==> config.mk <==
export PLATFORM = ihp-sg13g2
export DESIGN_NAME = hazard_detection_flat
export DESIGN_NICKNAME = d
export VERILOG_FILES = /design/src/rtl/hazard_detection_if.sv /design/src/rtl/hazard_detection.sv /design/src/flat_wrapper.sv
export SDC_FILE = /design/constraint.sdc
export NUM_CORES = 1
export LEC_CHECK = 0
export ABC_AREA = 1
export BUFFER_PORTS_ARGS = -buffer_cell sg13g2_buf_2
export CAP_MARGIN = 40
export CORE_MARGIN = 17
export CORE_UTILIZATION = 59
export DETAILED_ROUTE_END_ITERATION = 10
export GPL_ROUTABILITY_DRIVEN = 0
export PLACE_DENSITY = 0.87
export SYNTH_ARGS = -nofsm -noshare
export SYNTH_HDL_FRONTEND = slang
export SYNTH_SLANG_ARGS = --single-unit
==> constraint.sdc <==
create_clock -name clk -period 3.94 [get_ports clk]
set_clock_uncertainty 0.1 [all_clocks]
set_input_delay 0.788 -clock clk [delete_from_list [all_inputs] [get_ports clk]]
set_output_delay 0.788 -clock clk [all_outputs]
set_load 0.01 [all_outputs]
==> src/rtl/hazard_detection_if.sv <==
// rtl/hazard_detection_if.sv - pipeline-side signal bundle for the hazard detection unit
interface hazard_detection_if;
    logic [4:0] IF_ID_rs;
    logic [4:0] IF_ID_rt;
    logic       IF_ID_branch;
    logic       branch_taken;
    logic       ID_EX_mem_read;
    logic       ID_EX_reg_write;
    logic [4:0] ID_EX_rd;
    logic       EX_MEM_mem_read;
    logic [4:0] EX_MEM_rd;
    logic       pc_write;
    logic       if_id_write;
    logic       id_ex_flush;
    logic       if_id_flush;

    modport master (
        output IF_ID_rs, IF_ID_rt, IF_ID_branch, branch_taken,
        output ID_EX_mem_read, ID_EX_reg_write, ID_EX_rd,
        output EX_MEM_mem_read, EX_MEM_rd,
        input  pc_write, if_id_write, id_ex_flush, if_id_flush
    );

    modport slave (
        input  IF_ID_rs, IF_ID_rt, IF_ID_branch, branch_taken,
        input  ID_EX_mem_read, ID_EX_reg_write, ID_EX_rd,
        input  EX_MEM_mem_read, EX_MEM_rd,
        output pc_write, if_id_write, id_ex_flush, if_id_flush
    );
endinterface

==> src/rtl/hazard_detection.sv <==
// rtl/hazard_detection.sv - stall/flush control with saturating event counters
module hazard_detection #(
    parameter int CNT_W = 16
) (
    input  logic             clk,
    input  logic             rstn,
    hazard_detection_if.slave hz,
    output logic [CNT_W-1:0] stall_count,
    output logic [CNT_W-1:0] flush_count
);
    localparam logic [0:0] IDLE = 1'b0;
    localparam logic [0:0] HOLD = 1'b1;
    localparam logic [CNT_W-1:0] CNT_MAX = {CNT_W{1'b1}};

    logic [0:0] state;
    logic [1:0] rem;
    logic       m_ex;
    logic       m_mem;
    logic [1:0] need;
    logic       stall;
    logic       flush;

    always_comb begin
        m_ex  = (hz.ID_EX_rd != 5'd0) &&
                ((hz.ID_EX_rd == hz.IF_ID_rs) || (hz.ID_EX_rd == hz.IF_ID_rt));
        m_mem = (hz.EX_MEM_rd != 5'd0) &&
                ((hz.EX_MEM_rd == hz.IF_ID_rs) || (hz.EX_MEM_rd == hz.IF_ID_rt));
    end

    // Later assignments win, so the 2-cycle rule is placed last.
    always_comb begin
        need = 2'd0;
        if (!hz.IF_ID_branch && hz.ID_EX_mem_read && m_ex)
            need = 2'd1;
        if (hz.IF_ID_branch && hz.EX_MEM_mem_read && m_mem)
            need = 2'd1;
        if (hz.IF_ID_branch && hz.ID_EX_reg_write && !hz.ID_EX_mem_read && m_ex)
            need = 2'd1;
        if (hz.IF_ID_branch && hz.ID_EX_mem_read && m_ex)
            need = 2'd2;
    end

    // branch_taken is computed from stale operands while stalled, so it is masked.
    always_comb begin
        stall = (state == HOLD) || (need != 2'd0);
        flush = !stall && hz.IF_ID_branch && hz.branch_taken;
    end

    always_comb begin
        hz.pc_write    = 1'b0;
        hz.if_id_write = 1'b0;
        hz.id_ex_flush = 1'b0;
        hz.if_id_flush = 1'b0;
        if (rstn) begin
            hz.pc_write    = !stall;
            hz.if_id_write = !stall;
            hz.id_ex_flush = stall;
            hz.if_id_flush = flush;
        end
    end

    always_ff @(posedge clk or negedge rstn) begin
        if (!rstn) begin
            state <= IDLE;
            rem   <= 2'd0;
        end else begin
            case (state)
                IDLE: begin
                    if (need == 2'd2) begin
                        state <= HOLD;
                        rem   <= 2'd1;
                    end
                end
                HOLD: begin
                    if (rem <= 2'd1) begin
                        state <= IDLE;
                        rem   <= 2'd0;
                    end else begin
                        rem <= rem - 2'd1;
                    end
                end
                default: begin
                    state <= IDLE;
                    rem   <= 2'd0;
                end
            endcase
        end
    end

    always_ff @(posedge clk or negedge rstn) begin
        if (!rstn) begin
            stall_count <= '0;
            flush_count <= '0;
        end else begin
            if (stall && (stall_count != CNT_MAX))
                stall_count <= stall_count + 1'b1;
            if (flush && (flush_count != CNT_MAX))
                flush_count <= flush_count + 1'b1;
        end
    end
endmodule

==> src/flat_wrapper.sv <==
// flat-port wrapper written by rule: the top's interface ports become plain ports
module hazard_detection_flat 
#(
    parameter int CNT_W = 16
)
  (clk, rstn, stall_count, flush_count, hz_IF_ID_rs, hz_IF_ID_rt, hz_IF_ID_branch, hz_branch_taken, hz_ID_EX_mem_read, hz_ID_EX_reg_write, hz_ID_EX_rd, hz_EX_MEM_mem_read, hz_EX_MEM_rd, hz_pc_write, hz_if_id_write, hz_id_ex_flush, hz_if_id_flush);
  hazard_detection_if hz_i ();
  input  logic clk;
  input  logic rstn;
  output logic [CNT_W-1:0] stall_count;
  output logic [CNT_W-1:0] flush_count;
  input wire logic [$bits(hz_i.IF_ID_rs)-1:0] hz_IF_ID_rs;
  input wire logic [$bits(hz_i.IF_ID_rt)-1:0] hz_IF_ID_rt;
  input wire logic [$bits(hz_i.IF_ID_branch)-1:0] hz_IF_ID_branch;
  input wire logic [$bits(hz_i.branch_taken)-1:0] hz_branch_taken;
  input wire logic [$bits(hz_i.ID_EX_mem_read)-1:0] hz_ID_EX_mem_read;
  input wire logic [$bits(hz_i.ID_EX_reg_write)-1:0] hz_ID_EX_reg_write;
  input wire logic [$bits(hz_i.ID_EX_rd)-1:0] hz_ID_EX_rd;
  input wire logic [$bits(hz_i.EX_MEM_mem_read)-1:0] hz_EX_MEM_mem_read;
  input wire logic [$bits(hz_i.EX_MEM_rd)-1:0] hz_EX_MEM_rd;
  output wire logic [$bits(hz_i.pc_write)-1:0] hz_pc_write;
  output wire logic [$bits(hz_i.if_id_write)-1:0] hz_if_id_write;
  output wire logic [$bits(hz_i.id_ex_flush)-1:0] hz_id_ex_flush;
  output wire logic [$bits(hz_i.if_id_flush)-1:0] hz_if_id_flush;
  assign hz_i.IF_ID_rs = hz_IF_ID_rs;
  assign hz_i.IF_ID_rt = hz_IF_ID_rt;
  assign hz_i.IF_ID_branch = hz_IF_ID_branch;
  assign hz_i.branch_taken = hz_branch_taken;
  assign hz_i.ID_EX_mem_read = hz_ID_EX_mem_read;
  assign hz_i.ID_EX_reg_write = hz_ID_EX_reg_write;
  assign hz_i.ID_EX_rd = hz_ID_EX_rd;
  assign hz_i.EX_MEM_mem_read = hz_EX_MEM_mem_read;
  assign hz_i.EX_MEM_rd = hz_EX_MEM_rd;
  assign hz_pc_write = hz_i.pc_write;
  assign hz_if_id_write = hz_i.if_id_write;
  assign hz_id_ex_flush = hz_i.id_ex_flush;
  assign hz_if_id_flush = hz_i.if_id_flush;
  hazard_detection #(.CNT_W(CNT_W)) u_core (.clk(clk), .rstn(rstn), .hz(hz_i), .stall_count(stall_count), .flush_count(flush_count));
endmodule
==> flow_summary.ini, run 1 <==
[status]
status = finished clean

[finish]
ff_latch_area_um2 = 1715
layoutNonFillerInstCount = 399
diodes = 0
drive_gt1_share_pct = 25.06
fillers = 323
multi_input_area_um2 = 2205
nNetsFinal = 423
area.growth.synth_to_final_pct = 17.64

[synthesis]
synth-simple-area-share_pct = 37.08
synth_compound_area_share_pct = 4.077
synth_cells = 316
synth_xor_area_share_pct = 10.99
synth_cell_types = 21
ys_warn_count = 1
synth_area_leaders = dfrbpq_1 (41%), nand2_1 (11%), nand3_1 (8.4%)
yosysTopAreaCell = dfrbpq_1
yosysTopAreaCellShare_pct = 40.56
yosysSeqAreaShare_pct = 40.56
synth.avg_cell_area_um2 = 13.38
synth_comb_area_leader = simple AND/OR/NAND/NOR gates
synth_area_um2 = 4228
syn-num-nets = 343
synth_seq_cells = 35
synthMuxAreaShare_pct = 0

[placement]
io_buffers = 62
dp_hpwl_mm = 6.644
dp.cells = 385

[clock_network]
cts_root_buffer = buf_4
clk_latency_ns = 0.22
post_cts_resized = 0
clock_sinks = 35
path_clk_slew_ns = 0.04
holdBufCountCts = 0
cts_tree = built
cts_buffer_depth = 2
cts_buffers = 9
cts_max_level = 3
cts_setup_buffers = 0

[worst_setup_path]
reg2reg_slack_ns = 1.38
startpoint_type = input port
end_kind = output pin
required_ns = 3.05
cp_slowest_cell = nand2_1
r2r_end = u_core.stall_count[4]$_DFFE_PN0P_
crit_type = in -> out
worst_path_largest_cell_delay_ns = 0.17
critical_path_arrival_ns = 1.85
critPathTopFamily = simple AND/OR/NAND/NOR gates
path_buf_inv = 3
cp_max_fo = 6
timing.rr.start = u_core.stall_count[0]$_DFFE_PN0P_
worstPathCellList = buf_2 > xor2_1 > nor2_1 > nor2b_1 > inv_1 > nand2_1 > nand3_1 > nand2_1 > nor2_1 > nand2_1 > nor2_1 > buf_2
r2r_cells = 12

[power]
seqPwrFrac_pct = 60.3
p_leak_nw = 129.8
p_sw_mw = 0.2413
p_sw_share_pct = 25.12
p_clk_share_pct = 18.0
peakVddDrop_mv = 1.931
power-per-cell-area_nw_per_um2 = 193.2
pwr-share-comb_pct = 21.7
p_int_mw = 0.7192

[min_path]
min_path_type = reg -> reg
whs_path_depth = 2
hold_end = u_core.rem[1]$_DFFE_PN0P_
hold_start = u_core.rem[1]$_DFFE_PN0P_

[floorplanning]
die_h_um = 118.7
core_um2 = 6668
ios = 63
start_util_pct = 63.40
die_area_um2 = 14080
die_w_um = 118.7
nWellTaps = 0
core.rowCount = 21

[global_routing]
grt_pass1_wl_mm = 13.25
grt-ovfl-total = 0
grt_max_degree = 9
track_usage_pct = 8.316
first_global_vias = 2184
antenna_found_initial = 0

[drt]
wire_per_inst_um = 20.50
vias_per_cell = 5.436
wl_mm = 8.179
dr.pass1.iters = 4
initialDrtViolationCount = 112
vias = 2169
ant_nets = 0
drc_errors = 0

[timing]
setup_viol = 0
relSlewSlack_pct = 88.10
worst_slew_pin_slew_ns = 0.2984
drv_fanout = 0
max_freq_mhz = 365.6
final_hold_viol_count = 0
drv_slew = 0
post-route-period-util_pct = 69.42
fin_crit_ns = 2.735
tns_ns = 0
rsz0062_at_grt = no

[run]
maxCapViolations = 0
==> cells in the final DEF, fill, tap and decap left out <==
master and count:
and3_1 1, nor3_1 6, nand3_1 39, dfrbpq_1 35, nand2_1 64, inv_1 45, nand4_1 6, xor2_1 11
nor2b_1 11, inv_2 1, nor2_1 26, nand2_2 23, a21oi_1 11, nor3_2 4, buf_1 15, buf_4 9
nor2b_2 1, o21ai_1 8, xnor2_1 21, buf_2 62
==> metal layers <==
metal / wire, um / vias to the layer above / share of wire [%] / GRT usage, %
Metal4: 273 / 0 / 3.3 / 0
Metal2: 4704 / 929 / 58 / 22.92
Metal1: - / 1187 / - / -
Metal3: 3200 / 53 / 39 / 11.76
Metal5: 0 / - / 0 / 0
==> power by group through the flow <==
stage                     registers (mW)  clock network (mW)  logic, mW
final                              0.579               0.173      0.209
after global routing               0.587               0.191      0.235
after CTS                          0.580               0.176      0.210
after detailed placement           0.586                   0      0.209
after global placement             0.584                   0      0.201
after floorplan                    0.586                   0      0.125
==> cells in the mapped netlist <==
library cell	n
a21oi_1	11
and3_1	1
buf_1	5
buf_2	1
buf_4	1
buf_8	1
dfrbpq_1	35
inv_1	40
inv_2	1
nand2_1	64
nand2_2	23
nand3_1	39
nand4_1	6
nor2_1	26
nor2b_1	11
nor2b_2	1
nor3_1	6
nor3_2	4
o21ai_1	8
xnor2_1	21
xor2_1	11
==> worst max path at each step <==
stage	from	to	slack, ns	depth (start not counted)
floorplan	hz_ID_EX_rd[3]	hz_pc_write	1.35	12
global placement	hz_ID_EX_rd[2]	hz_if_id_flush	1.29	12
detailed placement	hz_ID_EX_rd[2]	hz_if_id_flush	1.23	12
CTS	hz_ID_EX_rd[2]	hz_if_id_flush	1.23	12
global route	hz_ID_EX_rd[3]	hz_if_id_flush	1.09	13
finish	hz_ID_EX_rd[2]	hz_if_id_flush	1.20	12
==> sequential cells by signal, indices dropped and copies added (netlist names) <==
name	cells
u_core.stall_count	16
u_core.flush_count	16
u_core.state	1
u_core.rem	2
==> logic make-up after synthesis <==
family,after synthesis
flip-flops,35
AND/OR/NAND/NOR,181
buffers and inverters,49
AO/OA/AOI/OAI,19
XOR/XNOR,32
==> worst register-to-register path, stage by stage (launching register included) <==
cell and delay (ns):
dfrbpq_1 0.24, nand2_2 0.11, nor3_2 0.18, nand4_1 0.28, nor3_2 0.23, nand4_1 0.27
nor2b_2 0.11, nand3_1 0.28, nand2_2 0.10, buf_1 0.20, buf_1 0.21, nand2_2 0.08
nand2_2 0.03
==> final cells by class <==
class	count	share of cell area (%)
flip-flops and latches	35	34.48
repair buffers	77	13.50
clock buffers	9	2.627
inverters	41	4.524
clock inverters	5	0.5472
multi-input cells	232	44.33
==> metrics by stage <==
step	setup WS [ns]	hold WS, ns	utilization, %	total power [mW]	area, um^2
after floorplan	1.350	0.1485	-	0.7103	4228
after CTS	1.231	0.1752	74.59	0.9662	4973
after global routing	1.090	0.1882	74.59	1.013	4973
after global placement	1.293	0.1661	72.22	0.7846	4815
after detailed placement	1.233	0.1625	72.22	0.7942	4815
final	1.205	0.1734	74.59	0.9606	4973
No activity file was read; power rests on OpenSTA's default activity.
==> run 2, diff against run 1 <==
--- a/config.mk
+++ b/config.mk
@@ -9,10 +9,10 @@
 export BUFFER_PORTS_ARGS = -buffer_cell sg13g2_buf_2
 export CAP_MARGIN = 40
 export CORE_MARGIN = 17
-export CORE_UTILIZATION = 59
+export CORE_UTILIZATION = 55
 export DETAILED_ROUTE_END_ITERATION = 10
 export GPL_ROUTABILITY_DRIVEN = 0
-export PLACE_DENSITY = 0.87
+export PLACE_DENSITY = 0.82
 export SYNTH_ARGS = -nofsm -noshare
 export SYNTH_HDL_FRONTEND = slang
 export SYNTH_SLANG_ARGS = --single-unit
==> constraint.sdc (replaced) <==
create_clock -name clk -period 2.8 [get_ports clk]
set_clock_uncertainty 0.1 [all_clocks]
set_input_delay 0.56 -clock clk [delete_from_list [all_inputs] [get_ports clk]]
set_output_delay 0.56 -clock clk [all_outputs]
set_load 0.01 [all_outputs]
==> flow_summary.ini, run 2 (same netlist as run 1, synthesis figures left out) <==
[finish]
fillers = 369
layout_commonest_cell = nand2_1
area.growth.synth_to_final_pct = 17.47
nNetsFinal = 422
layoutNonFillerInstCount = 398
diodes = 0
final_cell_area_um2 = 4966
reg_top3 = u_core.flush_count x16, u_core.stall_count x16, u_core.rem x2
final_cell_mix = nand2_1 (64), buf_2 (62), inv_1 (45)
drive_gt1_share_pct = 25.13

[placement]
dpl_cell_area_um2 = 4808
io_buffers = 62
dp_hpwl_mm = 6.464
dp.cells = 384
place_ws_ns = 0.5059

[timing]
drv_fanout = 0
max_freq_mhz = 427.0
post-route-period-util_pct = 83.64
relSlewSlack_pct = 86.00
holdWs_ns = 0.1752
rsz0062_at_grt = no
final_hold_viol_count = 0
drv_slew = 0
fin_crit_ns = 2.342
worst_slew_pin_slew_ns = 0.3511
setup_viol = 0
setup_ws_ns = 0.4582
tns_ns = 0

[clock_network]
cts_setup_buffers = 0
cts_buffers = 9
clock_sinks = 35
post_cts_resized = 0
path_clk_slew_ns = 0.04
cts_tree = built
cts_max_level = 3
cts_root_buffer = buf_4
cts_buffer_depth = 2
holdBufCountCts = 0
clk_latency_ns = 0.22

[drt]
vias_per_cell = 5.364
route.top_layer_used = Metal4
drc_errors = 0
initialDrtViolationCount = 127
wl_metal2_mm = 4.451
vias = 2135
wire_per_inst_um = 19.78
metal3_length_mm = 3.288
dr.pass1.iters = 4
wl_mm = 7.872
ant_nets = 0
dr_wl_metal4_um = 133

[floorplanning]
start_util_pct = 58.19
ios = 63
die_h_um = 121.7
core.rowCount = 22
core_um2 = 7265
nWellTaps = 0
die_w_um = 121.7
die_area_um2 = 14800

[global_routing]
grt_pass1_wl_mm = 13.01
track_usage_pct = 7.781
antenna_found_initial = 0
grt_max_degree = 9
first_global_vias = 2193
grt-ovfl-total = 0

[status]
status = finished clean

[worst_setup_path]
cp_max_fo = 8
timing.rr.start = u_core.flush_count[1]$_DFFE_PN0P_
end_kind = register
crit_start = u_core.flush_count[1]$_DFFE_PN0P_
critical_path_arrival_ns = 2.35
required_ns = 2.80
reg2reg_slack_ns = 0.46
crit_type = reg -> reg
startpoint_type = register

[run]
maxCapViolations = 0

[min_path]
hold_start = u_core.rem[1]$_DFFE_PN0P_
min_path_type = reg -> reg

[power]
peakVddDrop_mv = 2.746
seqPwrFrac_pct = 60.6
pwr-share-comb_pct = 21.5
p_leak_nw = 168.0
p_sw_mw = 0.3336
p_sw_share_pct = 24.82
p_int_mw = 1.010
p_clk_share_pct = 17.9
power-per-cell-area_nw_per_um2 = 270.7
-- run 2: power groups by stage --
stage / clock [mW] / combinational (mW) / sequential, mW
floorplan: 0 / 0.175 / 0.824
global placement: 0 / 0.281 / 0.820
detailed placement: 0 / 0.289 / 0.823
CTS: 0.247 / 0.292 / 0.814
global route: 0.266 / 0.322 / 0.822
finish: 0.241 / 0.288 / 0.815
-- run 2: stage by stage --
stage | util, % | total power [mW]
floorplan | - | 0.9994
global placement | 66.18 | 1.101
detailed placement | 66.18 | 1.113
CTS | 68.36 | 1.353
global route | 68.36 | 1.411
finish | 68.36 | 1.344
-- run 2: cell type report --
| type | instances | area (um^2) | area share (%) |
|---|---|---|---|
| sequential | 35 | 1715 | 34.53 |
| timing repair buffer | 76 | 664.1 | 13.37 |
| clock inverter | 5 | 27.22 | 0.5480 |
| clock buffer | 9 | 130.6 | 2.631 |
| multi-input combinational | 232 | 2205 | 44.39 |
| inverter | 41 | 225.0 | 4.531 |
-- run 2: routing by layer --
layer   vias to the layer above  GRT usage (%)
Metal1                     1186              -
Metal5                        -              0
Metal2                      911          20.61
Metal3                       38          11.55
Metal4                        0        0.03215
-- run 2: worst paths after layout --
kind	to	depth (start not counted)
worst min-delay path	u_core.rem[1]$_DFFE_PN0P_	2
worst max-delay path	u_core.flush_count[4]$_DFFE_PN0P_	12
min in group asynchronous	u_core.flush_count[13]$_DFFE_PN0P_	1
max in group asynchronous	u_core.stall_count[7]$_DFFE_PN0P_	3
worst max register to register	u_core.flush_count[4]$_DFFE_PN0P_	12
worst min register to register	u_core.rem[1]$_DFFE_PN0P_	2
-- run 2: critical path: stages (launching register included) --
cell	delay [ns]
dfrbpq_1	0.22
nand2_1	0.14
nor3_2	0.15
nand4_1	0.24
nor3_2	0.18
nand3_1	0.18
nor3_1	0.18
nand3_1	0.36
buf_1	0.20
buf_1	0.15
nand2_1	0.05
nand2_1	0.05
nand2_1	0.03
==> run 3, diff against run 2 <==
==> constraint.sdc (replaced) <==
create_clock -name clk -period 2.3 [get_ports clk]
set_clock_uncertainty 0.1 [all_clocks]
set_input_delay 0.46 -clock clk [delete_from_list [all_inputs] [get_ports clk]]
set_output_delay 0.46 -clock clk [all_outputs]
set_load 0.01 [all_outputs]
==> flow_summary.ini, run 3 (same netlist as run 1, synthesis figures left out) <==
[timing]
worst_slew_pin_slew_ns = 0.2334
drv_slew = 0
setup_ws_ns = 0.2490
drv_fanout = 0
fin_crit_ns = 2.051
holdWs_ns = 0.1725
relSlewSlack_pct = 90.69
post-route-period-util_pct = 89.18
max_freq_mhz = 487.6
setup_viol = 0
tns_ns = 0
rsz0062_at_grt = no
final_hold_viol_count = 0

[power]
p_sw_mw = 0.4074
seqPwrFrac_pct = 60.6
p_sw_share_pct = 24.85
p_clk_share_pct = 17.6
p_leak_nw = 165.9
pwr-share-comb_pct = 21.8
p_int_mw = 1.232
peakVddDrop_mv = 3.848
power-per-cell-area_nw_per_um2 = 329.0

[drt]
vias = 2168
wire_per_inst_um = 19.79
drc_errors = 0
vias_per_cell = 5.420
wl_mm = 7.914
ant_nets = 0
dr.pass1.iters = 4
initialDrtViolationCount = 73

[placement]
place_ws_ns = 0.2823
dpl_cell_area_um2 = 4824
io_buffers = 62
dp_hpwl_mm = 6.432
dp.cells = 386

[finish]
layoutNonFillerInstCount = 400
final_cell_area_um2 = 4982
nNetsFinal = 424
fillers = 379
multi_input_area_um2 = 2205
drive_gt1_share_pct = 25.25
reg_top3 = u_core.flush_count x16, u_core.stall_count x16, u_core.rem x2
final_cell_mix = nand2_1 (64), buf_2 (63), inv_1 (45)
area.growth.synth_to_final_pct = 17.85
layout_commonest_cell = nand2_1
ff_latch_area_um2 = 1715
diodes = 0

[worst_setup_path]
reg2reg_slack_ns = 0.25
cp-endpoint = u_core.stall_count[1]$_DFFE_PN0P_
startpoint_type = register
end_kind = register
crit_type = reg -> reg
r2r_end = u_core.stall_count[1]$_DFFE_PN0P_
crit_start = u_core.stall_count[0]$_DFFE_PN0P_
cp_max_fo = 7
timing.rr.start = u_core.stall_count[0]$_DFFE_PN0P_
critical_path_arrival_ns = 2.06
r2r_cells = 11
required_ns = 2.31

[clock_network]
cts_setup_buffers = 0
cts_root_buffer = buf_4
post_cts_resized = 0
cts_buffers = 9
clk_latency_ns = 0.22
cts_max_level = 3
cts_tree = built
holdBufCountCts = 0
cts_buffer_depth = 2
path_clk_slew_ns = 0.04
clock_sinks = 35

[global_routing]
grt_pass1_wl_mm = 13.20
track_usage_pct = 7.935
grt-ovfl-total = 0
antenna_found_initial = 0
grt_max_degree = 9
first_global_vias = 2266

[floorplanning]
die_h_um = 121.7
core_um2 = 7265
nWellTaps = 0
core.rowCount = 22
die_w_um = 121.7
die_area_um2 = 14800
start_util_pct = 58.19
ios = 63

[min_path]
hold_start = u_core.rem[1]$_DFFE_PN0P_
min_path_type = reg -> reg

[run]
maxCapViolations = 0

[status]
status = finished clean
-- run 3: worst max-delay path, stage by stage (launching register included) --
cell	delay [ns]
dfrbpq_1	0.24
nand2_2	0.10
nor3_2	0.17
nand4_1	0.25
nor3_2	0.21
nand4_1	0.22
nor2b_2	0.10
nand3_1	0.12
buf_1	0.15
buf_1	0.15
nand3_1	0.06
nand2_1	0.06
-- run 3: layout make-up --
cell class,count,area share (%)
Multi-Input combinational cell,232,44.25
Sequential cell,35,34.41
Timing Repair Buffer,78,13.66
Inverter,41,4.516
Clock buffer,9,2.622
Clock inverter,5,0.5462
-- run 3: how the worst min path moves through the flow --
stage	to	slack (ns)	depth (start not counted)
after global placement	u_core.rem[1]$_DFFE_PN0P_	0.17	2
final	u_core.rem[1]$_DFFE_PN0P_	0.17	2
after global routing	u_core.rem[1]$_DFFE_PN0P_	0.19	2
after floorplan	u_core.rem[1]$_DFFE_PN0P_	0.15	2
after detailed placement	u_core.rem[1]$_DFFE_PN0P_	0.16	2
after CTS	u_core.rem[1]$_DFFE_PN0P_	0.17	2
-- run 3: per-stage QoR --
step                      total power, mW  utilization, %
after global placement              1.346           66.41
final                               1.639           68.58
after detailed placement            1.362           66.41
after floorplan                     1.217               -
after CTS                           1.649           68.58
after global routing                1.728           68.58
-- run 3: metal layers --
layer	wire length [um]	vias up	track usage, %	part of all wire, %
Metal5	0	-	0	0
Metal4	292	0	0.3537	3.7
Metal3	3251	60	11.77	41
Metal2	4370	920	20.71	55
Metal1	-	1188	-	-
-- run 3: power groups by stage --
stage | Sequential [mW] | Combinational [mW] | Clock (mW)
finish | 0.993 | 0.357 | 0.289
global route | 1.00 | 0.401 | 0.325
CTS | 0.993 | 0.361 | 0.295
detailed placement | 1.00 | 0.359 | 0
global placement | 0.996 | 0.349 | 0
floorplan | 1.00 | 0.213 | 0
